**config.mk**
```make
export PLATFORM = asap7
export DESIGN_NAME = mem_access_unit_flat
export DESIGN_NICKNAME = d
export VERILOG_FILES = /design/src/rtl/mem_access_unit_if.sv /design/src/rtl/mem_access_unit.sv /design/src/flat_wrapper.sv
export SDC_FILE = /design/constraint.sdc
export NUM_CORES = 1
export LEC_CHECK = 0
export ABC_AREA = 1
export BUFFER_PORTS_ARGS = -buffer_cell BUFx2_ASAP7_75t_R
export CORE_AREA = 1 1 14.8 15
export CORNER = BC
export CTS_CLUSTER_SIZE = 40
export DETAILED_ROUTE_END_ITERATION = 6
export DIE_AREA = 0 0 15.8 16
export PLACE_DENSITY = 0.84
export SKIP_CTS_REPAIR_TIMING = 1
export SLEW_MARGIN = 30
export SYNTH_ARGS = -nofsm -noshare
export SYNTH_HDL_FRONTEND = slang
export SYNTH_SLANG_ARGS = --single-unit
```
**constraint.sdc**
```tcl
# times in ps, capacitances in fF
create_clock -name clk -period 195 [get_ports clk]
set_input_delay 9.75 -clock clk [delete_from_list [all_inputs] [get_ports clk]]
set_output_delay 9.75 -clock clk [all_outputs]
set_load 3 [all_outputs]
```
**src/rtl/mem_access_unit_if.sv**
```systemverilog
// Request, data-bus and response signals of the MEM-stage access unit.
// The unit takes the slave view; pipeline and bus together take the master view.
interface mem_access_unit_if #(
  parameter int ADDR_W = 32,
  parameter int DATA_W = 32
);
  logic              req_valid;
  logic              req_ready;
  logic              req_write;
  logic              req_sig;
  logic [1:0]        req_msize;
  logic [ADDR_W-1:0] req_addr;
  logic [DATA_W-1:0] req_wdata;

  logic              dreq_valid;
  logic              dreq_write;
  logic [ADDR_W-1:0] dreq_addr;
  logic [3:0]        dreq_strobe;
  logic [DATA_W-1:0] dreq_data;

  logic              dresp_addr_ok;
  logic              dresp_data_ok;
  logic [DATA_W-1:0] dresp_data;

  logic              resp_valid;
  logic [DATA_W-1:0] resp_rdata;
  logic              resp_exc;
  logic [4:0]        resp_exccode;

  modport slave (
    input  req_valid, req_write, req_sig,
    input  req_msize, req_addr, req_wdata,
    output req_ready,
    output dreq_valid, dreq_write, dreq_addr,
    output dreq_strobe, dreq_data,
    input  dresp_addr_ok, dresp_data_ok,
    input  dresp_data,
    output resp_valid, resp_rdata,
    output resp_exc, resp_exccode
  );

  modport master (
    output req_valid, req_write, req_sig,
    output req_msize, req_addr, req_wdata,
    input  req_ready,
    input  dreq_valid, dreq_write, dreq_addr,
    input  dreq_strobe, dreq_data,
    output dresp_addr_ok, dresp_data_ok,
    output dresp_data,
    input  resp_valid, resp_rdata,
    input  resp_exc, resp_exccode
  );
endinterface

```
**src/rtl/mem_access_unit.sv**
```systemverilog
// MEM-stage access unit: alignment check, byte-strobed bus
// transaction, and extended load result, one request at a time.
module mem_access_unit #(
  parameter int ADDR_W = 32,
  parameter int DATA_W = 32
) (
  input logic              clk,
  input logic              reset,
  mem_access_unit_if.slave bus
);
  localparam logic [1:0] S_IDLE = 2'd0;
  localparam logic [1:0] S_ADDR = 2'd1;
  localparam logic [1:0] S_DATA = 2'd2;
  localparam logic [1:0] S_RESP = 2'd3;

  localparam logic [4:0] ADEL = 5'd4;
  localparam logic [4:0] ADES = 5'd5;

  logic [1:0]        state;
  logic              wr_q;
  logic              sig_q;
  logic [1:0]        msize_q;
  logic [ADDR_W-1:0] addr_q;
  logic [DATA_W-1:0] wdata_q;
  logic [DATA_W-1:0] rdata_q;
  logic              exc_q;
  logic [4:0]        code_q;

  logic [1:0]        off;
  logic              is_b;
  logic              is_h;
  logic [3:0]        strobe;
  logic [DATA_W-1:0] lanes;
  logic [DATA_W-1:0] shifted;
  logic [DATA_W-1:0] ld;
  logic [DATA_W-1:0] cap;
  logic              mis;

  assign off  = addr_q[1:0];
  assign is_b = msize_q == 2'd0;
  assign is_h = msize_q == 2'd1;

  always_comb begin
    strobe = 4'b1111;
    unique case (1'b1)
      is_b:    strobe = 4'b0001 << off;
      is_h:    strobe = 4'b0011 << {off[1], 1'b0};
      default: strobe = 4'b1111;
    endcase
  end

  always_comb begin
    lanes = wdata_q;
    unique case (1'b1)
      is_b:    lanes = {4{wdata_q[7:0]}};
      is_h:    lanes = {2{wdata_q[15:0]}};
      default: lanes = wdata_q;
    endcase
  end

  assign shifted = bus.dresp_data >> {off, 3'b000};

  always_comb begin
    ld = shifted;
    unique case (1'b1)
      is_b:    ld = {{24{sig_q & shifted[7]}},
                     shifted[7:0]};
      is_h:    ld = {{16{sig_q & shifted[15]}},
                     shifted[15:0]};
      default: ld = shifted;
    endcase
  end

  assign cap = wr_q ? '0 : ld;

  // msize 3 decodes as a word access
  assign mis = (bus.req_msize == 2'd1 && bus.req_addr[0])
            || (bus.req_msize[1] && |bus.req_addr[1:0]);

  assign bus.req_ready    = state == S_IDLE;
  assign bus.dreq_valid   = state == S_ADDR;
  assign bus.dreq_write   = wr_q;
  assign bus.dreq_addr    = {addr_q[ADDR_W-1:2], 2'b00};
  assign bus.dreq_strobe  = wr_q ? strobe : 4'b0000;
  assign bus.dreq_data    = lanes;
  assign bus.resp_valid   = state == S_RESP;
  assign bus.resp_rdata   = rdata_q;
  assign bus.resp_exc     = exc_q;
  assign bus.resp_exccode = code_q;

  always_ff @(posedge clk or posedge reset) begin
    if (reset) begin
      state   <= S_IDLE;
      wr_q    <= 1'b0;
      sig_q   <= 1'b0;
      msize_q <= 2'd0;
      addr_q  <= '0;
      wdata_q <= '0;
      rdata_q <= '0;
      exc_q   <= 1'b0;
      code_q  <= 5'd0;
    end else begin
      unique case (state)
        S_IDLE: begin
          if (bus.req_valid) begin
            wr_q    <= bus.req_write;
            sig_q   <= bus.req_sig;
            msize_q <= bus.req_msize;
            addr_q  <= bus.req_addr;
            wdata_q <= bus.req_wdata;
            rdata_q <= '0;
            exc_q   <= mis;
            code_q  <= !mis ? 5'd0
                     : bus.req_write ? ADES : ADEL;
            state   <= mis ? S_RESP : S_ADDR;
          end
        end
        S_ADDR: begin
          if (bus.dresp_addr_ok) begin
            if (bus.dresp_data_ok) begin
              rdata_q <= cap;
              state   <= S_RESP;
            end else begin
              state   <= S_DATA;
            end
          end
        end
        S_DATA: begin
          if (bus.dresp_data_ok) begin
            rdata_q <= cap;
            state   <= S_RESP;
          end
        end
        S_RESP:  state <= S_IDLE;
        default: state <= S_IDLE;
      endcase
    end
  end
endmodule

```
**src/flat_wrapper.sv**
```systemverilog
// flat-port wrapper written by rule: the top's interface ports become plain ports
module mem_access_unit_flat 
#(
  parameter int ADDR_W = 32,
  parameter int DATA_W = 32
)
  (clk, reset, bus_req_valid, bus_req_write, bus_req_sig, bus_req_msize, bus_req_addr, bus_req_wdata, bus_req_ready, bus_dreq_valid, bus_dreq_write, bus_dreq_addr, bus_dreq_strobe, bus_dreq_data, bus_dresp_addr_ok, bus_dresp_data_ok, bus_dresp_data, bus_resp_valid, bus_resp_rdata, bus_resp_exc, bus_resp_exccode);
  mem_access_unit_if #(.ADDR_W(ADDR_W), .DATA_W(DATA_W)) bus_i ();
  input logic clk;
  input logic reset;
  input wire logic [$bits(bus_i.req_valid)-1:0] bus_req_valid;
  input wire logic [$bits(bus_i.req_write)-1:0] bus_req_write;
  input wire logic [$bits(bus_i.req_sig)-1:0] bus_req_sig;
  input wire logic [$bits(bus_i.req_msize)-1:0] bus_req_msize;
  input wire logic [$bits(bus_i.req_addr)-1:0] bus_req_addr;
  input wire logic [$bits(bus_i.req_wdata)-1:0] bus_req_wdata;
  output wire logic [$bits(bus_i.req_ready)-1:0] bus_req_ready;
  output wire logic [$bits(bus_i.dreq_valid)-1:0] bus_dreq_valid;
  output wire logic [$bits(bus_i.dreq_write)-1:0] bus_dreq_write;
  output wire logic [$bits(bus_i.dreq_addr)-1:0] bus_dreq_addr;
  output wire logic [$bits(bus_i.dreq_strobe)-1:0] bus_dreq_strobe;
  output wire logic [$bits(bus_i.dreq_data)-1:0] bus_dreq_data;
  input wire logic [$bits(bus_i.dresp_addr_ok)-1:0] bus_dresp_addr_ok;
  input wire logic [$bits(bus_i.dresp_data_ok)-1:0] bus_dresp_data_ok;
  input wire logic [$bits(bus_i.dresp_data)-1:0] bus_dresp_data;
  output wire logic [$bits(bus_i.resp_valid)-1:0] bus_resp_valid;
  output wire logic [$bits(bus_i.resp_rdata)-1:0] bus_resp_rdata;
  output wire logic [$bits(bus_i.resp_exc)-1:0] bus_resp_exc;
  output wire logic [$bits(bus_i.resp_exccode)-1:0] bus_resp_exccode;
  assign bus_i.req_valid = bus_req_valid;
  assign bus_i.req_write = bus_req_write;
  assign bus_i.req_sig = bus_req_sig;
  assign bus_i.req_msize = bus_req_msize;
  assign bus_i.req_addr = bus_req_addr;
  assign bus_i.req_wdata = bus_req_wdata;
  assign bus_req_ready = bus_i.req_ready;
  assign bus_dreq_valid = bus_i.dreq_valid;
  assign bus_dreq_write = bus_i.dreq_write;
  assign bus_dreq_addr = bus_i.dreq_addr;
  assign bus_dreq_strobe = bus_i.dreq_strobe;
  assign bus_dreq_data = bus_i.dreq_data;
  assign bus_i.dresp_addr_ok = bus_dresp_addr_ok;
  assign bus_i.dresp_data_ok = bus_dresp_data_ok;
  assign bus_i.dresp_data = bus_dresp_data;
  assign bus_resp_valid = bus_i.resp_valid;
  assign bus_resp_rdata = bus_i.resp_rdata;
  assign bus_resp_exc = bus_i.resp_exc;
  assign bus_resp_exccode = bus_i.resp_exccode;
  mem_access_unit #(.ADDR_W(ADDR_W), .DATA_W(DATA_W)) u_core (.clk(clk), .reset(reset), .bus(bus_i));
endmodule
```
Word level (Yosys, flattened, before mapping) --
Cells that the tools add are included.
Word-level totals: bits in writable memories 0, memory bits (read-only) 0, logic and storage cells 49, memories kept 0, input bits 105, latch bits 0, output and inout bits 110, bits in registers 108
Operators by class: muxes and demuxes 17, shift-type cells 3, add/subtract/negate cells 0, eq/ne operators 8, reduce and logical (&&, ||, !) cells 10, divide/modulo/power cells 0, order comparisons 0, bitwise logic cells 2, $mul 0
Operators by type and width (number):
- two-way mux 32 bit | 4
- case mux 32 bit (2 select lines) | 2
- case mux 32 bit (3 select lines) | 1
- right shift 32 x 5 -> 32 bit | 1
- two-way mux 2 bit | 4
- case mux 2 bit (4 select lines) | 1
- case mux 4 bit (2 select lines) | 1
- == test 2 x 1 -> 1 bit (second input constant) | 3
- AND reduction 3 bit | 2
- two-way mux 5 bit | 1
- == test 2 bit (second input constant) | 2
- logical NOT 2 bit | 2
- two-way mux 4 bit | 1
- != test 2 bit (second input constant) | 2
- << shifter 1 x 2 -> 4 bit (first input constant) | 1
- << shifter 2 x 2 -> 4 bit (first input constant) | 1
- nonzero test 3 bit | 1
- bitwise AND 1 bit | 2
- logical AND 1 bit | 2
- two-way mux 1 bit | 2
- != test 2 x 1 -> 1 bit (second input constant) | 1
- AND reduction 2 bit | 1
- OR reduction 2 bit | 1
- logical OR 1 bit | 1

Depth between registers and ports, before layout --
Gate-level depths: netlist (run 1).
depth in word-level cells 7, gate-level depth with buffers 10, mapped depth without buffers 8

Worst setup path after synthesis (run 1) --
OpenSTA, ideal clock, no wires.
path kind flip-flop to flip-flop, start reg u_core.state[0], end reg u_core.rdata_q[16] (netlist: u_core.bus.resp_rdata[16]), arrival time 189.1 ps, data required time 180.1 ps, path buffers 1, path slack -9.0 ps, stages on the path, launching flop included 9, period minus slack after synthesis 204.0 ps, setup time 14.9 ps, cell sequence DFFASRHQNx1 NAND2x2 INVx2 AOI21x1 NOR2x2 INVx5 BUFx12f NAND2x1 NAND2x2
Between the ends: cells in the longest elaborated chain, start to end 3, elaborated cells between the ends (all ways) 8, classes of those cells eq/ne: 4; mux: 1; reduce/logical: 3
Ends and longest elaborated chain:
- start: declaration | RTL line mem_access_unit.sv:19 | logic [1:0] state;
- start signal: assignment | RTL line mem_access_unit.sv:115 | state <= mis ? S_RESP : S_ADDR;
- == test 2 x 1 -> 1 bit, or another cell as far along | RTL line mem_access_unit.sv:103 | unique case (state)
- != test 2 x 1 -> 1 bit (no source line), or another cell as far along
- AND reduction 3 bit (no source line)
- end signal: assignment | RTL line mem_access_unit.sv:121 | rdata_q <= cap;
- end signal: assignment | RTL line mem_access_unit.sv:130 | rdata_q <= cap;
- end: declaration | RTL line mem_access_unit.sv:25 | logic [DATA_W-1:0] rdata_q;
Several ways; a longest one is shown, not always the timed one. A chain may end at the register's enable or synchronous reset.

Final worst setup path (run 1) --
start reg u_core.msize_q[1], end out bus_dreq_data[28]
Between the ends: cells in the longest elaborated chain, start to end 2, elaborated cells between the ends (all ways) 3, classes of those cells eq/ne: 1; mux: 1; reduce/logical: 1
Ends and longest elaborated chain:
- start: declaration | RTL line mem_access_unit.sv:22 | logic [1:0] msize_q;
- start signal: assignment | RTL line mem_access_unit.sv:108 | msize_q <= bus.req_msize;
- == test 2 x 1 -> 1 bit / logical NOT 2 bit (equally long branches) | RTL line mem_access_unit.sv:41, mem_access_unit.sv:40
- case mux 32 bit (2 select lines) (*) | RTL line mem_access_unit.sv:54 | unique case (1'b1)
- end: declaration | RTL line flat_wrapper.sv:22 | output wire logic [$bits(bus_i.dreq_data)-1:0] bus_dreq_data;
Every way passes the cells marked *; elsewhere a longest branch is shown, timed or not.

==> results of run 1 <==
cells in the final DEF (no fill, tap or decap):
cell type,instances
BUFx4,10
TIELOx1,5
AND3x1,70
INVx5,2
BUFx12f,2
NOR3x1,1
AOI21x1,18
OAI22x1,8
OR2x2,1
INVx6,2
NAND3x1,1
NOR2x1,48
OAI21x1,34
BUFx12,2
INVx3,2
AND2x4,1
BUFx4f,1
AO221x1,8
INVx1,96
CKINVDCx8,1
AOI211x1,1
TIEHIx1,104
AO21x1,106
BUFx3,47
DFFASRHQNx1,104
OA21x2,17
NAND2x2,25
INVx2,4
AO22x1,1
NOR2x2,8
NAND2x1,34
INVx4,2
BUFx2,403
CKINVDCx6p67,2
BUFx6f,22
AND2x2,8
where the power goes:
part | internal (mW) | switching, mW | total, mW | leakage, nW
Clock | 0.210 | 0.315 | 0.525 | 1.67
Sequential | 1.27 | 0.185 | 1.46 | 11.6
Combinational | 1.66 | 2.13 | 3.78 | 53.2
Total | 3.14 | 2.62 | 5.77 | 66.5
layer usage:
metal  vias to the layer above  GRT usage  wire length, microns  part of all wire
M1                        3071          -                     -                 -
M2                        4340      0.216                   764              0.29
M3                         824      0.196                  1380              0.52
M4                         116     0.0552                   406              0.15
M5                           0     0.0329                    91             0.034
M6                           0          0                     0                 0
M7                           -          0                     0                 0
cells by family after synthesis:
logic type             Yosys count  synth area share
AO/OA/AOI/OAI                  193             0.220
buffers and inverters          194             0.134
flip-flops                     104             0.440
AND/OR/NAND/NOR                197             0.206
other                            2          0.000976
flip-flops by register name, summed over array words and instances, names as in the netlist:
signal,flops
u_core.wdata_q,32
u_core.msize_q,2
u_core.bus.dreq_write,1
u_core.bus.resp_exccode,1
u_core.bus.resp_rdata,32
u_core.addr_q,32
u_core.state,2
u_core.bus.resp_exc,1
u_core.sig_q,1
path summary, 6_finish.rpt:
check                           depth (start not counted)                     start  slack (ps)                   endpoint
min in group asynchronous                               5                     reset           4         u_core.wdata_q[15]
worst min register to register                          1  u_core.bus.resp_rdata[7]          42   u_core.bus.resp_rdata[7]
worst max-delay path                                    5         u_core.msize_q[1]         -15          bus_dreq_data[28]
worst max register to register                         10           u_core.state[1]         -14  u_core.bus.resp_rdata[19]
worst min-delay path                                    4         bus_req_wdata[20]          -6         u_core.wdata_q[20]
max in group asynchronous                               5                     reset         158         u_core.wdata_q[31]
worst min-delay path, stage by stage:
cell	delay, ps
BUFx2	10
BUFx2	12
BUFx2	12
OA21x2	16
area by class of cell:
cell class / count / area, sq um
clock buffer: 11 / 1.39
clock inverter: 5 / 1.22
fill: 895 / 58.3
inverter: 106 / 4.99
multi-input combinational: 390 / 39.1
sequential: 104 / 39.4
tap: 102 / 2.97
tie: 109 / 4.77
timing repair buffer: 476 / 37.4
per-stage QoR:
| stage | cell area [sq um] | cells |
|---|---|---|
| after floorplan | 94.9 | 797 |
| after global placement | 109 | 1048 |
| after detailed placement | 109 | 1048 |
| after CTS | 112 | 1064 |
| after global routing | 131 | 1303 |
| final | 131 | 1303 |
==> reports/results.ini, run 1 <==
[run_status]
outcome=finished with violations
violations=hold timing, setup timing

[clock_network]
root_buffer=BUFx4
cts_buffers=9
cts_tree=done
clock_path_buffers=2
clkTransAtPathRegs_ps=27
numClockSinks=104
h-tree-depth=3
clock_latency_ps=52

[global_routing]
grt_max_degree=42
globalRouteOverflowTotal=0
first_global_vias=6636
grt_pass1_wl_microns=3310
gr-usage-all-layers=0.101

[die]
start_util=0.473
io_pins=215
dieWidth_microns=15.8
fp-row-count=51
dieArea_sq_um=253
die_h_microns=16
core_sq_um=190

[job]
maxCapViolations=0

[setup_path]
arrival_ps=201
crit_type=flip-flop to primary output
crit_fanout=6
cp_num_buf_inv=3
critical-path-slowest-cell=DFFASRHQNx1
critPathMaxStageDelay_ps=56
cpMostUsedCell=BUFx6f
startpoint_type=flip-flop
required_ps=185
crit_chain=BUFx6f, BUFx6f, AND3x1, AO221x1, BUFx3
endpoint_kind=primary output
critPathTopFamily=flip-flops

[sta]
fin_skew_ps=5.20
final.setup.tns_ps=-440
hold_viol=9
timing.final.ws_setup_ps=-15.3
finalCriticalPeriod_ps=210
finalCritPeriodShare=1.08
setup_viol=59
rsz0062_at_grt=true
slew_headroom=0.728
drv_slew=0
timing.fmax_ghz=4.75
holdWs_ps=-5.88
tightest_slew_ps=87.1

[yosys]
ys.warnings.count=1
synthesis.area_sq_um=89.7
synthCells=690
yosys-top-cells-area=DFFASRHQNx1 44%, AO21x1 10%, AND3x1 6.8%
async_flop_share=1.00
synth_area_leader_cell=DFFASRHQNx1
synth_flop_cell=DFFASRHQNx1
yosysTopAreaCellShare=0.440
ys_ff_latch=104
synth.most_common_cell=AO21x1
yosysSeqAreaShare=0.440
synth_common_cells=106 x AO21x1, 104 x DFFASRHQNx1, 100 x INVx1
syn_area_per_cell_sq_um=0.130
ys_types=29

[place]
dp_slack_ps=3.34
portBuffers=209
gp_congestion=0.571
hpwl_microns=1640

[power]
p_leak_nw=66.5
p_per_area_mw_per_mm2=43900
total_power_mw=5.77
vdd.ir_drop.worst_mv=12.7

[layout]
n_antenna_cell=0
drive_above_1_share=0.468
area_growth_pct=46.4
fin_nets=1301
postLayoutCoreUtil=0.692

[route]
drc=0
viasPerCell=6.41
vias=8351
totalWireLength_microns=2650
antenna_left=0
drt-initial-drc-count=244
firstDrtPassIters=4
wl_per_cell_microns=2.03

[worst_hold_path]
worstHoldPathType=input pin to flip-flop

Note: power is estimated with default switching activity, not from simulation.
==> run 2, diff against run 1 <==
- SKIP_LAST_GASP: not set -> 1
==> run 2 against run 1 <==
  * The flow still finishes with violations (hold timing, setup timing)
  * Clock power about the same
  * Core utilization shrank 0.14 points
  * Routed wire length hardly changed
  * Non-clock buffer count stayed put
  * First-iteration DRC count up 18%
  * Global-route usage unchanged
  * Sequential cell count stayed put
  * Largest cell class unchanged
  * Hold slack got worse by 0.37 ps
  * Cell area down 0.20%
  * Register-to-register slack about the same
  * Setup slack improved by 0.094 ps
  * Clock-buffer cell count is the same
==> reports/results.ini, run 2 (synthesized netlist as in run 1, its figures left out) <==
[run_status]
outcome=finished with violations
violations=hold timing, setup timing

[power]
total_power_mw=5.74  ; -0.41%
vdd.ir_drop.worst_mv=12.8  ; +0.24%
p_per_area_mw_per_mm2=43800  ; -0.21%
p_leak_nw=66.2  ; -0.38%

[die]
fp-row-count=51  ; unchanged
die_h_microns=16  ; unchanged
io_pins=215  ; unchanged
dieWidth_microns=15.8  ; unchanged
dieArea_sq_um=253  ; unchanged
core_sq_um=190  ; unchanged
start_util=0.473  ; unchanged

[setup_path]
reg2reg_to=u_core.bus.resp_rdata[5]
crit_type=flip-flop to primary output
crit_fanout=6  ; unchanged
required_ps=185  ; about the same
ff2ff_path_depth=10  ; unchanged
arrival_ps=201  ; about the same
reg2reg_slack_ps=-14  ; about the same
endpoint_kind=primary output
timing.rr.start=u_core.state[1]
startpoint_type=flip-flop

[clock_network]
clock_latency_ps=52  ; about the same
clock_path_buffers=2  ; unchanged
cts_tree=done
numClockSinks=104  ; unchanged
root_buffer=BUFx4
clkTransAtPathRegs_ps=27  ; about the same
cts_buffers=9  ; unchanged
h-tree-depth=3  ; unchanged

[layout]
drive_above_1_share=0.467  ; -0.000833
fin_nets=1301  ; unchanged
area_growth_pct=46.1
final_common_cell=BUFx2
n_antenna_cell=0  ; unchanged
stdcell_count=1303  ; unchanged
layout_common_cells=403 x BUFx2, 106 x AO21x1, 104 x DFFASRHQNx1, 104 x TIEHIx1, 96 x INVx1
fillers=894  ; -0.11%

[worst_hold_path]
min_from=bus_req_wdata[20]
worstHoldPathType=input pin to flip-flop
whs_endpoint=u_core.wdata_q[20]
whs_path_depth=4  ; unchanged

[sta]
holdWs_ps=-6.25  ; -0.372 ps
drv_slew=0  ; unchanged
setup_viol=59  ; unchanged
rsz0062_at_grt=true
timing.final.ws_setup_ps=-15.3  ; +0.0942 ps
finalCritPeriodShare=1.08  ; about the same
hold_viol=8  ; -1
slew_headroom=0.720  ; -0.00824
timing.fmax_ghz=4.76  ; about the same
tightest_slew_ps=89.7  ; +2.64 ps
fin_skew_ps=5.25  ; +0.0574 ps
finalCriticalPeriod_ps=210  ; -0.0942 ps

[route]
drc=0  ; unchanged
totalWireLength_microns=2650  ; about the same
antenna_left=0  ; unchanged
drt-initial-drc-count=289  ; +18%
firstDrtPassIters=4  ; unchanged
vias=8293  ; -0.69%
viasPerCell=6.36  ; -0.69%
wl_per_cell_microns=2.03  ; about the same

[global_routing]
grt_pass1_wl_microns=3310  ; unchanged
globalRouteOverflowTotal=0  ; unchanged
grt_max_degree=42  ; unchanged
first_global_vias=6636  ; unchanged
gr-usage-all-layers=0.101  ; unchanged

[place]
gp_congestion=0.571  ; unchanged
post-place-cells=1048  ; unchanged
hpwl_microns=1640  ; unchanged
portBuffers=209  ; unchanged

[job]
maxCapViolations=0  ; unchanged

## run 2: changes by cell type in the layout (fill, tap and decap cells not counted)
cell	previous run	this run
BUFx12f	2	1
INVx2	4	5
BUFx3	47	48
INVx4	2	1
NOR2x1	48	49
NOR2x2	8	7
## run 2: power breakdown
part / switching (mW) / internal (mW)
clock network: 0.318 / 0.210
logic: 2.12 / 1.64
registers: 0.183 / 1.27
total: 2.62 / 3.12
## run 2: worst max-delay path by stage
stage | start | endpoint | slack [ps] | cells after the start
after floorplan | u_core.state[0] | u_core.bus.resp_rdata[20] | -7 | 8
after global placement | u_core.state[1] | u_core.bus.resp_rdata[24] | 7 | 7
after detailed placement | u_core.state[1] | u_core.bus.resp_rdata[24] | 3 | 7
after CTS | u_core.msize_q[1] | bus_dreq_data[28] | -39 | 5
after global routing | u_core.msize_q[1] | bus_dreq_data[28] | -21 | 5
final | u_core.msize_q[1] | bus_dreq_data[28] | -15 | 5
## run 2: stage by stage
stage          utilization  TNS (ps)  cell area [sq um]  setup WS (ps)
3_5_place_dp         0.575         0                109           3.34
4_1_cts              0.588      -739                112          -38.8
6_report             0.691      -496                131          -15.3
2_1_floorplan            -     -65.1               94.9          -7.20
5_1_grt              0.691      -892                131          -21.1
3_3_place_gp         0.575         0                109           7.23
## run 2: worst max-delay path, cell delays in order (launching register included)
cell         delay [ps]
DFFASRHQNx1          56
BUFx6f               21
BUFx6f               14
AND3x1               15
AO221x1              24
BUFx3                16
## run 2: cell type report
cell class	instances	area, sq um	area share
inverter	106	4.96	0.0378
sequential	104	39.4	0.301
timing repair buffer	476	37.3	0.284
clock inverter	5	1.22	0.00935
multi-input combinational	390	39.0	0.298
tap	102	2.97	0.0227
tie	109	4.77	0.0364
clock buffer	11	1.39	0.0106
## run 2: layer usage
layer / share of wire / GRT usage / up-vias / wire length [microns]
M7: 0 / 0 / - / 0
M6: 0 / 0 / 0 / 0
M5: 0.034 / 0.0329 / 0 / 90
M4: 0.15 / 0.0552 / 112 / 391
M3: 0.52 / 0.196 / 768 / 1390
M2: 0.29 / 0.216 / 4342 / 775
M1: - / - / 3071 / -
==> run 3, diff against run 2 <==
--- a/config.mk
+++ b/config.mk
@@ -14,5 +14,4 @@
 export DIE_AREA = 0 0 15.8 16
 export PLACE_DENSITY = 0.84
-export SKIP_CTS_REPAIR_TIMING = 1
 export SKIP_LAST_GASP = 1
 export SLEW_MARGIN = 30
==> constraint.sdc (replaced) <==
# times in ps, capacitances in fF
create_clock -name clk -period 195 [get_ports clk]
set_input_delay 39 -clock clk [delete_from_list [all_inputs] [get_ports clk]]
set_output_delay 39 -clock clk [all_outputs]
set_load 3 [all_outputs]
==> run 3 against run 2 <==
  * The flow finishes with violations (setup timing)
  * Clock power fell by 2%
  * Sequential share of layout area grew 2.7 points
  * Combinational power increased by 3%
  * Critical path depth grew 1
  * Clock skew is 0.56 ps lower
  * Total power grew 1.9%
  * First-iteration DRC count fell by 14%
  * Routed wire length decreased by 15%
  * Via count shrank 13%
  * Cell area fell by 8.3%
  * Sequential power barely moved
==> reports/results.ini, run 3 (synthesized netlist as in run 1, its figures left out) <==
[layout]
stdcell_count=1122  ; -14%
final_common_cell=BUFx2
n_antenna_cell=0  ; unchanged
layout_common_cells=197 x BUFx2, 106 x AO21x1, 104 x DFFASRHQNx1, 104 x TIEHIx1, 95 x INVx1
drive_above_1_share=0.388  ; -0.0789
area_growth_pct=33.9
fin_nets=1120  ; -14%

[worst_hold_path]
worstHoldPathType=input pin to flip-flop
min_from=bus_req_addr[27]

[run_status]
violations=setup timing
outcome=finished with violations

[clock_network]
clock_path_buffers=2  ; unchanged
clkTransAtPathRegs_ps=29  ; +2 ps
numClockSinks=104  ; unchanged
h-tree-depth=3  ; unchanged
cts_tree=done
clock_latency_ps=53  ; about the same
cts_buffers=9  ; unchanged
root_buffer=BUFx4

[setup_path]
reg2reg_to=u_core.bus.resp_rdata[31]
crit_path_start=u_core.msize_q[1]
ff2ff_path_depth=10  ; unchanged
critPathMaxStageDelay_ps=46  ; -10 ps
critical-path-slowest-cell=DFFASRHQNx1
crit_end=bus_dreq_data[21]
required_ps=156  ; -29 ps
endpoint_kind=primary output
timing.rr.start=u_core.state[1]
reg2reg_slack_ps=-6  ; +8 ps
startpoint_type=flip-flop
crit_fanout=8  ; +2
crit_type=flip-flop to primary output
crit_chain=BUFx6f, BUFx4f, BUFx12f, NOR2x2, AO21x1, BUFx3
arrival_ps=190  ; -10 ps

[place]
portBuffers=209  ; unchanged
post-place-cells=1050  ; +0.19%
hpwl_microns=1650  ; +0.80%
gp_congestion=0.619  ; +8.3%
dp_slack_ps=3.61  ; +0.267 ps

[die]
dieArea_sq_um=253  ; unchanged
fp-row-count=51  ; unchanged
die_h_microns=16  ; unchanged
start_util=0.473  ; unchanged
io_pins=215  ; unchanged
core_sq_um=190  ; unchanged
dieWidth_microns=15.8  ; unchanged

[sta]
rsz0062_at_grt=true
hold_viol=0  ; -8
setup_viol=58  ; -1.7%
fin_skew_ps=4.69  ; -0.561 ps
finalCritPeriodShare=1.18  ; +0.0974
tightest_slew_ps=80.4  ; -9.37 ps
timing.fmax_ghz=4.36  ; -8.3%
drv_slew=0  ; unchanged
timing.final.ws_setup_ps=-34.2  ; -19.0 ps
finalCriticalPeriod_ps=229  ; +19.0 ps
slew_headroom=0.749  ; +0.0293

[global_routing]
grt_max_degree=41  ; -2.4%
first_global_vias=6698  ; +0.93%
grt_pass1_wl_microns=3410  ; +3.1%
globalRouteOverflowTotal=0  ; unchanged
gr-usage-all-layers=0.106  ; +0.00458

[power]
p_leak_nw=59.8  ; -9.8%
vdd.ir_drop.worst_mv=11.1  ; -13%
p_per_area_mw_per_mm2=48700  ; +11%

[job]
maxCapViolations=0  ; unchanged

[route]
drc=0  ; unchanged
wl_per_cell_microns=2.01  ; -1.0%
firstDrtPassIters=4  ; unchanged
totalWireLength_microns=2260  ; -15%
antenna_left=0  ; unchanged
drt-initial-drc-count=249  ; -14%
vias=7239  ; -13%
viasPerCell=6.45  ; +1.4%

run 3: cell count changes in the layout (fill, tap and decap cells not counted), sizes merged:
cell | previous run | this run
BUF | 487 | 302
CKINVDC | 3 | 6
INV | 108 | 109
run 3: worst min-delay path by stage:
| stage | cells after the start | slack, ps | end |
|---|---|---|---|
| finish | 3 | 3 | u_core.addr_q[27] |
| global route | 3 | -0.1 | u_core.addr_q[12] |
| CTS | 3 | 2 | u_core.addr_q[28] |
| detailed placement | 1 | 40 | u_core.bus.resp_rdata[7] |
| global placement | 1 | 40 | u_core.bus.resp_rdata[7] |
| floorplan | 1 | 38 | u_core.bus.resp_rdata[7] |
run 3: what timing repair did:
item / in CTS / in global routing
setup buffers: 20 / 14
pin swaps: 6 / 25
endpoints found under the setup margin: 33 / 99
gates cloned: 5 / 2
hold endpoints to repair: 24 / 10
hold buffers: 9 / 10
resized for setup: 51 / 57
run 3: critical path: cells and delay by family (launching register included):
| kind | cells | cell delay, ps |
|---|---|---|
| compound gates | 1 | 18 |
| simple gates | 1 | 9 |
| flops | 1 | 46 |
| buf+inv | 4 | 60 |
run 3: per-stage QoR:
stage	power [mW]	TNS (ps)	util	instance area, sq um	hold slack (ps)
finish	5.85	-886	0.633	120	3.48
global route	6.03	-1284	0.633	120	-0.107
CTS	5.54	-1070	0.610	116	1.90
detailed placement	4.74	0	0.572	109	39.8
global placement	4.72	0	0.572	109	39.5
floorplan	4.14	-70.7	-	94.4	37.9
run 3: power by group:
part | internal, mW | total (mW) | switching [mW]
clock network | 0.161 | 0.515 | 0.354
logic | 1.71 | 3.88 | 2.16
registers | 1.28 | 1.46 | 0.182
run 3: area by class of cell:
| class | instances | area, sq um |
|---|---|---|
| sequential | 104 | 39.4 |
| tap | 102 | 2.97 |
| clock buffer | 9 | 0.919 |
| timing repair buffer | 293 | 24.8 |
| clock inverter | 7 | 2.11 |
| tie | 109 | 4.77 |
| multi-input combinational | 390 | 39.9 |
| fill | 974 | 69.5 |
| inverter | 106 | 5.02 |
| timing repair inverter | 2 | 0.204 |
run 3: layer usage:
layer | routed length [microns] | up-vias | global-route usage
M7 | 0 | - | 0
M4 | 375 | 114 | 0.0566
M2 | 712 | 3768 | 0.232
M1 | - | 2708 | -
M6 | 0 | 0 | 0
M3 | 1040 | 649 | 0.196
M5 | 121 | 0 | 0.0409
